--- config.mk ---
export PLATFORM = ihp-sg13g2
export DESIGN_NAME = debounce_sync
export DESIGN_NICKNAME = d
export VERILOG_FILES = /design/src/rtl/debounce_sync.sv
export SDC_FILE = /design/constraint.sdc
export NUM_CORES = 1
export LEC_CHECK = 0
export BUFFER_PORTS_ARGS = -buffer_cell sg13g2_buf_2
export CORE_MARGIN = 35
export CORE_UTILIZATION = 59
export CTS_BUF_LIST = sg13g2_buf_16
export CTS_CLUSTER_DIAMETER = 200
export DETAILED_ROUTE_END_ITERATION = 10
export PLACE_DENSITY = 0.8
export SKIP_LAST_GASP = 1
export SLEW_MARGIN = 15
export SYNTH_ARGS = -nofsm -noshare
export SYNTH_HDL_FRONTEND = slang
export SYNTH_SLANG_ARGS = --single-unit
--- constraint.sdc ---
create_clock -name clk -period 1.4 [get_ports clk]
set_input_delay 0.28 -clock clk [delete_from_list [all_inputs] [get_ports clk]]
set_output_delay 0.28 -clock clk [all_outputs]
set_load 0.01 [all_outputs]
--- src/rtl/debounce_sync.sv ---
// Conditions one raw asynchronous board input into a debounced, clock-synchronous level
// with one-cycle rise/fall pulses: 2-flop synchronizer -> counter-qualified FSM -> edge pulses.
module debounce_sync #(
    parameter int unsigned DEBOUNCE_CYCLES = 500000,
    parameter int unsigned CNT_WIDTH       = 19
) (
    input  logic clk,
    input  logic rst,
    input  logic a,
    output logic o,
    output logic rise,
    output logic fall,
    output logic busy
);

    // state       | meaning
    // STABLE_LOW  | accepted level 0, no change pending
    // WAIT_HIGH   | a_sync went 1, counting stable samples before accepting 1
    // STABLE_HIGH | accepted level 1, no change pending
    // WAIT_LOW    | a_sync went 0, counting stable samples before accepting 0
    typedef enum logic [1:0] {
        STABLE_LOW  = 2'b00,
        WAIT_HIGH   = 2'b01,
        STABLE_HIGH = 2'b11,
        WAIT_LOW    = 2'b10
    } state_t;

    localparam logic [CNT_WIDTH-1:0] CNT_LAST = CNT_WIDTH'(DEBOUNCE_CYCLES - 1);
    localparam logic [CNT_WIDTH-1:0] CNT_ONE  = CNT_WIDTH'(1);

    logic                 a_meta_q;
    logic                 a_sync_q;
    state_t               state_q, state_d;
    logic [CNT_WIDTH-1:0] cnt_q, cnt_d;
    logic                 rise_q, rise_d;
    logic                 fall_q, fall_d;

    // Only a_sync_q may be used past this point; a_meta_q can be metastable.
    always_ff @(posedge clk) begin
        if (rst) begin
            a_meta_q <= 1'b0;
            a_sync_q <= 1'b0;
        end else begin
            a_meta_q <= a;
            a_sync_q <= a_meta_q;
        end
    end

    always_ff @(posedge clk) begin
        if (rst) begin
            state_q <= STABLE_LOW;
            cnt_q   <= '0;
            rise_q  <= 1'b0;
            fall_q  <= 1'b0;
        end else begin
            state_q <= state_d;
            cnt_q   <= cnt_d;
            rise_q  <= rise_d;
            fall_q  <= fall_d;
        end
    end

    always_comb begin
        state_d = state_q;
        cnt_d   = cnt_q;
        rise_d  = 1'b0;
        fall_d  = 1'b0;
        case (state_q)
            STABLE_LOW: begin
                if (a_sync_q) begin
                    state_d = WAIT_HIGH;
                    cnt_d   = CNT_ONE;
                end else begin
                    cnt_d   = '0;
                end
            end
            WAIT_HIGH: begin
                if (!a_sync_q) begin
                    state_d = STABLE_LOW;
                    cnt_d   = '0;
                end else if (cnt_q == CNT_LAST) begin
                    state_d = STABLE_HIGH;
                    cnt_d   = '0;
                    rise_d  = 1'b1;
                end else begin
                    cnt_d   = cnt_q + CNT_ONE;
                end
            end
            STABLE_HIGH: begin
                if (!a_sync_q) begin
                    state_d = WAIT_LOW;
                    cnt_d   = CNT_ONE;
                end else begin
                    cnt_d   = '0;
                end
            end
            WAIT_LOW: begin
                if (a_sync_q) begin
                    state_d = STABLE_HIGH;
                    cnt_d   = '0;
                end else if (cnt_q == CNT_LAST) begin
                    state_d = STABLE_LOW;
                    cnt_d   = '0;
                    fall_d  = 1'b1;
                end else begin
                    cnt_d   = cnt_q + CNT_ONE;
                end
            end
            default: begin
                state_d = STABLE_LOW;
                cnt_d   = '0;
            end
        endcase
    end

    assign o    = (state_q == STABLE_HIGH) || (state_q == WAIT_LOW);
    assign busy = (state_q == WAIT_HIGH)   || (state_q == WAIT_LOW);
    assign rise = rise_q;
    assign fall = fall_q;

`ifndef SYNTHESIS
    a_no_double_pulse : assert property (@(posedge clk) disable iff (rst) !(rise_q && fall_q));
    a_cnt_bounded     : assert property (@(posedge clk) disable iff (rst) cnt_q <= CNT_LAST);
`endif

endmodule
After elaboration in Yosys (flattened, before gate mapping). Cells that the tools add are included.

Register bits: 25. Latch bits: 0. Bits in writable memories: 0. Bits in read-only memories: 0. Input port bits: 3. Output and inout bits: 4. Memories: 0.

Add/sub/neg operators: 1. $mul: 0. Divide/modulo/power cells: 0. $lt $le $gt $ge: 0. Equality and inequality tests: 8. Shifts and indexed selects: 0. Mux-type cells: 14. Bitwise gates (word level): 3. Reductions and logical operators: 6.

Operators with widths (count): $pmux W19 S4 (1); $mux W19 (3); $add A19 B1 Y19 const B (1); $eq A19 B19 Y1 const B (1); $mux W2 (6); $pmux W2 S4 (1); $ne A3 B3 Y1 const B (2); $reduce_or A3 Y1 (2); $eq A2 B2 Y1 const B (2); $ne A2 B2 Y1 const B (2); $reduce_and A4 Y1 (1); $mux W1 (3); $not A1 Y1 (3); $eq A2 B1 Y1 const B (1); $logic_not A2 Y1 (1); $logic_or A1 B1 Y1 (2).

Logic depth before layout (Yosys ltp). Gate-level depths: netlist of the first run.

Word-level depth: 4. Mapped depth: 6. Mapped depth without buffers: 4.

Worst setup path before layout of the first run. No wires, ideal clock.

Kind: flip-flop to flip-flop. Start: reg cnt_q[0]. End: reg cnt_q[17]. Library setup time: 138 ps. Arrival time: 1029 ps. Setup slack: 232 ps. Stages on the path, launching flop included: 6. Path buffers: 1. Period minus slack after synthesis: 1168 ps. Path through: dfrbpq_1 > nand4_1 > buf_1 > nor4_1 > mux2_1 > nor4_1.

Cells in the longest elaborated chain, start to end: 4.

RTL lines: start: declaration (line 34) `logic [CNT_WIDTH-1:0] cnt_q, cnt_d;`; start signal: assignment (line 57) `cnt_q <= cnt_d;`; $add A19 B1 Y19 or $eq A19 B19 Y1 (tied branches); $mux W19 * (line 81, 101); $mux W19, on equally long branches (line 98, 78); $pmux W19 S4 * (line 68) `case (state_q)`.

Mark *: on every way between the ends. The rest lies on a longest branch, timed or not. A chain may end at the register's enable or synchronous reset.

Worst setup path after layout of the first run.
Start: reg cnt_q[8]. End: reg cnt_q[17].

The elaborated chain is that of the path after synthesis.

==> metrics.yaml, run 1 <==
finalMaxSlewViolations: 0
postSynthAreaPerCell_um2: 17.2
critical-path-top-delay-family: "simple AND/OR/NAND/NOR gates"
grt_util_all_layers_pct: 3.00
synthTopCellsByCount: "dfrbpq_1 (25), nor2_1 (16), xnor2_1 (12)"
cts_setup_buffers: 0
die_h_um: 133
drt_iter0_markers: 66
gp_congestion: 0.479
ys.flop_type: "dfrbpq_1"
dp_slack_ns: 0.133
r2r_cells: 4
path_buf_inv: 0
cp.depth: 4
nWellTaps: 0
viasPerCell: 5.75
synth_most_common_cell: "dfrbpq_1"
hp-class: "reg -> reg"
finalCritPeriodShare_pct: 92.1
drv_fanout: 0
layout.cells.non_filler: 177
core-area_um2: 3570
grt_first_pass_wirelength_um: 6080
synth_area_um2: 2350
cts_buffers: 5
holdPathStages: 1
required_ns: 1.39
finalHoldViolCount: 0
start_util_pct: 66.0
slowest_delay_ns: 0.34
synthTopCellsByArea: "dfrbpq_1 (52%), xnor2_1 (7.4%), nor2_1 (4.9%)"
cts_resized: 0
first_global_vias: 1028
cpMaxStageDelayCell: "nor4_1"
final.min_clock_period_ns: 1.29
rsz0062_at_grt: "false"
synth_seq_area_share_pct: 52.1
syn_to_final_growth_pct: 20.7
htree_levels: 2
power_leakage_nw: 60.8
maxCapViolations: 0
crit_path_end_kind: "flop"
fmax_ghz: 0.776
fin_ws_ns: 0.111
vias: 1018
yosys_warnings: 1
antenna_found_initial: 0
holdBufCountCts: 0
synth_top_area_share_pct: 52.1
p_per_area_nw_per_um2: 641
ant_nets: 0
insertion_delay_ns: 0.13
dieArea_um2: 17700
grt_remaining_overflow: 0
maxSlewHeadroom_pct: 86.3
io_buffers: 6
die_x_um: 133
clkSlewWorstSetupHoldPaths_ns: 0.02
tritoncts: "built"
synthCells: 137
drive_gt1_share_pct: 8.47
dp_hpwl_um: 2830
nNetsFinal: 179
drt_wl_total_um: 3680
synth_cell_types: 25
yosysTopAreaCell: "dfrbpq_1"
cp_common_cell: "nor4_1"
ios: 7
ys_seq_elements: 25
outcome: "finished clean"
skew_ns: 0.00259
worstSetupPathType: "reg -> reg"
vdd_drop_max_uv: 6330
cp.arrival_ns: 1.28
worst-path-max-fanout: 7
clock-sinks: 25
clockRootBuffer: "buf_16"
cts_buffer_depth: 2
setup_viol: 0
drtPass1Iterations: 4
antenna_cells: 0
numPlacedInstances: 169
wl_per_cell_um: 20.8
crit_chain: "nand3_1, nor4_1, mux2_1, nor4_1"
worstMarginPinSlew_ns: 0.343
fp-row-count: 15
start_kind: "flop"
fin_setup_tns_ns: 0
drt_drc_violations_left: 0
grt_max_degree: 9
-- worst register-to-register path, stage delays in order, from the launching register on --
cell,delay [ns]
dfrbpq_1,0.24
nand3_1,0.21
nor4_1,0.34
mux2_1,0.23
nor4_1,0.12
-- cell families after synthesis --
family                    after synthesis  share of synthesized area, %
muxes                                   3                          2.31
xor gates and xnor gates               16                          9.88
AOI/OAI and AO/OA                       9                          3.55
and+or+nand+nor                        71                          28.8
other                                   1                         0.309
buffers and inverters                  12                          3.09
DFF                                    25                          52.1
-- worst paths after layout --
kind         slack [ns]           startpoint                    to
min                0.26  a_meta_q$_SDFF_PP0_   a_sync_q$_SDFF_PP0_
max reg2reg        0.11  cnt_q[8]$_SDFF_PP0_  cnt_q[17]$_SDFF_PP0_
min reg2reg        0.26  a_meta_q$_SDFF_PP0_   a_sync_q$_SDFF_PP0_
max                0.11  cnt_q[8]$_SDFF_PP0_  cnt_q[17]$_SDFF_PP0_
-- placed cells by master (no fill, tap or decap) --
cell,n
nor4_2,1
o21ai_1,2
buf_2,6
and4_1,1
nor2_1,16
nand3_1,6
xor2_1,4
buf_1,6
nor4_1,8
nor2b_1,5
a22oi_1,1
dfrbpq_1,25
and2_1,2
mux2_1,3
buf_16,5
a21oi_1,6
nor3_1,9
inv_1,11
nand2_1,7
and3_1,3
nand4_1,8
tiehi,25
nand2b_1,2
xnor2_1,12
and4_2,1
nand2_2,1
or4_2,1
-- where the power goes --
part / internal [W] / switching [W] / total, W
clock: 0.000526 / 0.000203 / 0.000729
sequential: 0.000991 / 0.0000164 / 0.00101
combinational: 0.0000341 / 0.0000475 / 0.0000816
total: 0.00155 / 0.000267 / 0.00182
-- final cells by class --
cell class,count,area (um2)
clock buffers,5,227
clock inverters,3,16.3
fillers,147,728
inverters,8,43.5
multi-input cells,99,1050
flip-flops and latches,25,1220
tie cells,25,181
repair buffers,12,98.0
-- flip-flops by register name (all words and copies together) (netlist names) --
name / cells
cnt_q: 19
fall: 1
a_meta_q: 1
state_q: 2
rise: 1
a_sync_q: 1
-- through the flow --
step	cell area, um2	hold WS (ns)	total power, W	util (%)
4_1_cts	2840	0.259	0.00183	79.6
3_3_place_gp	2590	0.250	0.00109	72.8
5_1_grt	2840	0.269	0.00187	79.6
3_5_place_dp	2590	0.255	0.00110	72.8
2_1_floorplan	2530	0.243	0.00107	-
6_report	2840	0.257	0.00182	79.6
-- per-layer routing --
metal	part of all wire [%]	GRT usage [%]	routed length, um	up-vias
Metal3	43	4.52	1580	15
Metal5	0	0	0	-
Metal4	2.3	0	83	0
Metal2	55	7.83	2020	448
Metal1	-	-	-	555
No activity file was read; power rests on OpenSTA's default activity.
==> inputs of run 2 (changes only) <==
--- a/config.mk
+++ b/config.mk
@@ -11,7 +11,7 @@
 export CTS_BUF_LIST = sg13g2_buf_16
 export CTS_CLUSTER_DIAMETER = 200
 export DETAILED_ROUTE_END_ITERATION = 10
-export PLACE_DENSITY = 0.8
+export PLACE_DENSITY_LB_ADDON = 0.05
 export SKIP_LAST_GASP = 1
 export SLEW_MARGIN = 15
 export SYNTH_ARGS = -nofsm -noshare
==> metrics.yaml, run 2 (same netlist as run 1, synthesis figures left out) <==
start_kind: "flop"
finalHoldViolCount: 0
clockRootBuffer: "buf_16"
drt_drc_violations_left: 0
fmax_ghz: 0.780
p_per_area_nw_per_um2: 643
grt_first_pass_wirelength_um: 6000
fin_setup_tns_ns: 0
fillerInstances: 153
cts_resized: 0
final_cell_mix: "dfrbpq_1 (25), tiehi (25), nor2_1 (16)"
antenna_found_initial: 0
finalCritPeriodShare_pct: 91.6
finalMaxSlewViolations: 0
antenna_cells: 0
start_util_pct: 66.0
die_x_um: 133
outcome: "finished clean"
vias: 1032
clock-sinks: 25
nNetsFinal: 179
worstSetupPathType: "reg -> reg"
fp-row-count: 15
die_h_um: 133
nWellTaps: 0
drt_wl_total_um: 3600
htree_levels: 2
grt_max_degree: 9
drt_iter0_markers: 72
final.min_clock_period_ns: 1.28
setup_viol: 0
cp.arrival_ns: 1.27
power_leakage_nw: 60.4
ios: 7
placed_area_um2: 2590
drtPass1Iterations: 4
ant_nets: 0
first_global_vias: 1029
rsz0062_at_grt: "false"
skew_ns: 0.00148
vdd_drop_max_uv: 5990
crit_path_end_kind: "flop"
maxCapViolations: 0
holdBufCountCts: 0
cts_buffer_depth: 2
grt_remaining_overflow: 0
worstMarginPinSlew_ns: 0.303
worst-path-max-fanout: 7
postLayoutCellArea_um2: 2840
syn_to_final_growth_pct: 20.7
hp-class: "reg -> reg"
maxSlewHeadroom_pct: 87.9
viasPerCell: 5.83
tritoncts: "built"
largest_reg_flops: 19
reg_top3: "cnt_q (19), state_q (2)"
clkSlewWorstSetupHoldPaths_ns: 0.02
core-area_um2: 3570
top_register: "cnt_q"
gp_congestion: 0.479
dieArea_um2: 17700
insertion_delay_ns: 0.13
required_ns: 1.39
drv_fanout: 0
drive_gt1_share_pct: 8.47
cts_setup_buffers: 0
dp_hpwl_um: 2800
grt_util_all_layers_pct: 2.95
io_buffers: 6
wl_per_cell_um: 20.4
cts_buffers: 5
==> run 2: worst max-delay path: stages, from the launching register on <==
cell      delay, ns
dfrbpq_1       0.25
nand4_1        0.21
nor4_1         0.33
mux2_1         0.23
nor4_1         0.12
==> run 2: final timing paths <==
check / endpoint / slack, ns / cells after the start / startpoint
worst min-delay path: a_sync_q$_SDFF_PP0_ / 0.26 / 1 / a_meta_q$_SDFF_PP0_
worst max register to register: cnt_q[17]$_SDFF_PP0_ / 0.12 / 4 / cnt_q[0]$_SDFF_PP0_
worst min register to register: a_sync_q$_SDFF_PP0_ / 0.26 / 1 / a_meta_q$_SDFF_PP0_
worst max-delay path: cnt_q[17]$_SDFF_PP0_ / 0.12 / 4 / cnt_q[0]$_SDFF_PP0_
==> run 2: stage by stage <==
stage	power [W]	hold WS (ns)	cells	util [%]	setup WS [ns]
after floorplan	0.00107	0.243	161	-	0.232
after global placement	0.00109	0.248	169	72.8	0.213
after detailed placement	0.00110	0.257	169	72.8	0.165
after global routing	0.00188	0.277	177	79.6	0.0564
final	0.00183	0.263	177	79.6	0.118
after CTS	0.00184	0.262	177	79.6	0.140
==> run 2: final cells by class <==
cell class	count	area [um2]	area share, %
flip-flops and latches	25	1220	43.2
multi-input cells	99	1050	36.9
repair buffers	12	98.0	3.45
clock buffers	5	227	7.99
clock inverters	3	16.3	0.575
tie cells	25	181	6.39
inverters	8	43.5	1.53
==> run 2: layer usage <==
layer,vias to the layer above,global-route usage [%],wire (um)
Metal5,-,0,0
Metal4,0,0.0753,115
Metal3,26,4.86,1560
Metal2,451,7.10,1930
Metal1,555,-,-
==> run 2: where the power goes <==
part	switching, W	internal [W]	total, W
Sequential	0.0000181	0.000991	0.00101
Clock	0.000206	0.000526	0.000732
Combinational	0.0000500	0.0000341	0.0000842
Total	0.000274	0.00155	0.00183
==> inputs of run 3 (changes only) <==
--- a/config.mk
+++ b/config.mk
@@ -17,3 +17,4 @@
 export SYNTH_ARGS = -nofsm -noshare
 export SYNTH_HDL_FRONTEND = slang
 export SYNTH_SLANG_ARGS = --single-unit
+export TNS_END_PERCENT = 1
==> constraint.sdc (replaced) <==
create_clock -name clk -period 1.3 [get_ports clk]
set_input_delay 0.26 -clock clk [delete_from_list [all_inputs] [get_ports clk]]
set_output_delay 0.26 -clock clk [all_outputs]
set_load 0.01 [all_outputs]
==> metrics.yaml, run 3 (same netlist as run 1, synthesis figures left out) <==
outcome: "finished clean"
die_h_um: 133
vias: 1043
wl_per_cell_um: 20.0
worstMarginPinSlew_ns: 0.306
skew_ns: 0.000877
dieArea_um2: 17700
largest_reg_flops: 19
layout.cells.non_filler: 182
clockRootBuffer: "buf_16"
setup_viol: 0
final.min_clock_period_ns: 1.27
rsz0062_at_grt: "true"
maxSlewHeadroom_pct: 87.8
drt_drc_violations_left: 0
drive_gt1_share_pct: 8.79
nNetsFinal: 184
reg2reg_slack_ns: 0.03
hp-start: "a_meta_q$_SDFF_PP0_"
total_power_w: 0.00196
required_ns: 1.29
drt_wl_total_um: 3630
worstSetupPathType: "reg -> reg"
hp-class: "reg -> reg"
io_buffers: 6
clkSlewWorstSetupHoldPaths_ns: 0.02
viasPerCell: 5.73
htree_levels: 2
crit_path_end_kind: "flop"
grt_first_pass_wirelength_um: 5780
start_kind: "flop"
cts_buffers: 5
vdd_drop_max_uv: 6450
cpMaxStageDelayCell: "nor4_1"
fillerInstances: 144
fin_setup_tns_ns: 0
drtPass1Iterations: 4
finalCritPeriodShare_pct: 97.9
tritoncts: "built"
dp_hpwl_um: 2830
cts_buffer_depth: 2
antenna_cells: 0
rr_startpoint: "cnt_q[5]$_SDFF_PP0_"
top_register: "cnt_q"
drt_iter0_markers: 32
fmax_ghz: 0.785
antenna_found_initial: 0
ios: 7
finalMaxSlewViolations: 0
gp_congestion: 0.479
critPathLaunch: "cnt_q[5]$_SDFF_PP0_"
drv_fanout: 0
power_leakage_nw: 57.1
final_cell_mix: "dfrbpq_1 (25), tiehi (25), nor2_1 (16)"
syn_to_final_growth_pct: 22.7
first_global_vias: 1008
finalHoldViolCount: 0
maxCapViolations: 0
core-area_um2: 3570
die_x_um: 133
ant_nets: 0
grt_max_degree: 9
holdBufCountCts: 0
start_util_pct: 66.0
cp.arrival_ns: 1.27
cp_common_cell: "nor4_1"
numPlacedInstances: 174
reg_top3: "cnt_q (19), state_q (2)"
nWellTaps: 0
grt_remaining_overflow: 0
critical-path-top-delay-family: "simple AND/OR/NAND/NOR gates"
slowest_delay_ns: 0.34
insertion_delay_ns: 0.13
worst-path-max-fanout: 5
fp-row-count: 15
clock-sinks: 25
path_buf_inv: 0
crit_chain: "nand4_1, nor4_1, mux2_1, nor4_1"
grt_util_all_layers_pct: 2.83
p_per_area_nw_per_um2: 678
run 3: cell types whose count changed in the layout (fill, tap and decap cells not counted), sizes merged:
cell	before	now
buf	17	22
run 3: worst register-to-register path, stage delays in order (launching register included):
cell and delay, ns:
dfrbpq_1 0.21, nand4_1 0.25, nor4_1 0.34, mux2_1 0.23
nor4_1 0.11
run 3: worst paths after layout:
path         cells after the start                   end
min reg2reg                      1   a_sync_q$_SDFF_PP0_
min                              1   a_sync_q$_SDFF_PP0_
max reg2reg                      4  cnt_q[17]$_SDFF_PP0_
max                              4  cnt_q[17]$_SDFF_PP0_
run 3: per-layer routing:
layer | vias up | wire [um] | GRT usage [%]
Metal2 | 452 | 1980 | 7.12
Metal4 | 0 | 123 | 0
Metal1 | 561 | - | -
Metal3 | 30 | 1530 | 4.48
Metal5 | - | 0 | 0
run 3: layout make-up:
type,instances,area [um2],area share [%]
Sequential cell,25,1220,42.5
Multi-Input combinational cell,99,1060,36.7
Clock buffer,5,227,7.86
Tie cell,25,181,6.29
Inverter,8,43.5,1.51
Timing Repair Buffer,17,134,4.65
Clock inverter,3,16.3,0.566
run 3: stage by stage:
| step | setup slack, ns | hold WS, ns | instance area [um2] | util, % |
|---|---|---|---|---|
| floorplan | 0.132 | 0.243 | 2530 | - |
| global route | -0.0342 | 0.265 | 2880 | 80.9 |
| CTS | 0.0555 | 0.259 | 2870 | 80.6 |
| finish | 0.0269 | 0.256 | 2880 | 80.9 |
| global placement | 0.118 | 0.247 | 2630 | 73.8 |
| detailed placement | 0.0802 | 0.252 | 2630 | 73.8 |
run 3: repair_timing:
item / 4_1_cts / 5_1_grt
resized for setup: 0 / 1
setup buffers: 0 / 0
endpoints found under the setup margin: 0 / 2
run 3: report_power, final:
part | internal (W) | switching (W) | total (W)
Clock | 0.000566 | 0.000214 | 0.000781
Sequential | 0.00107 | 0.0000156 | 0.00108
Combinational | 0.0000370 | 0.0000547 | 0.0000917
Total | 0.00167 | 0.000285 | 0.00196
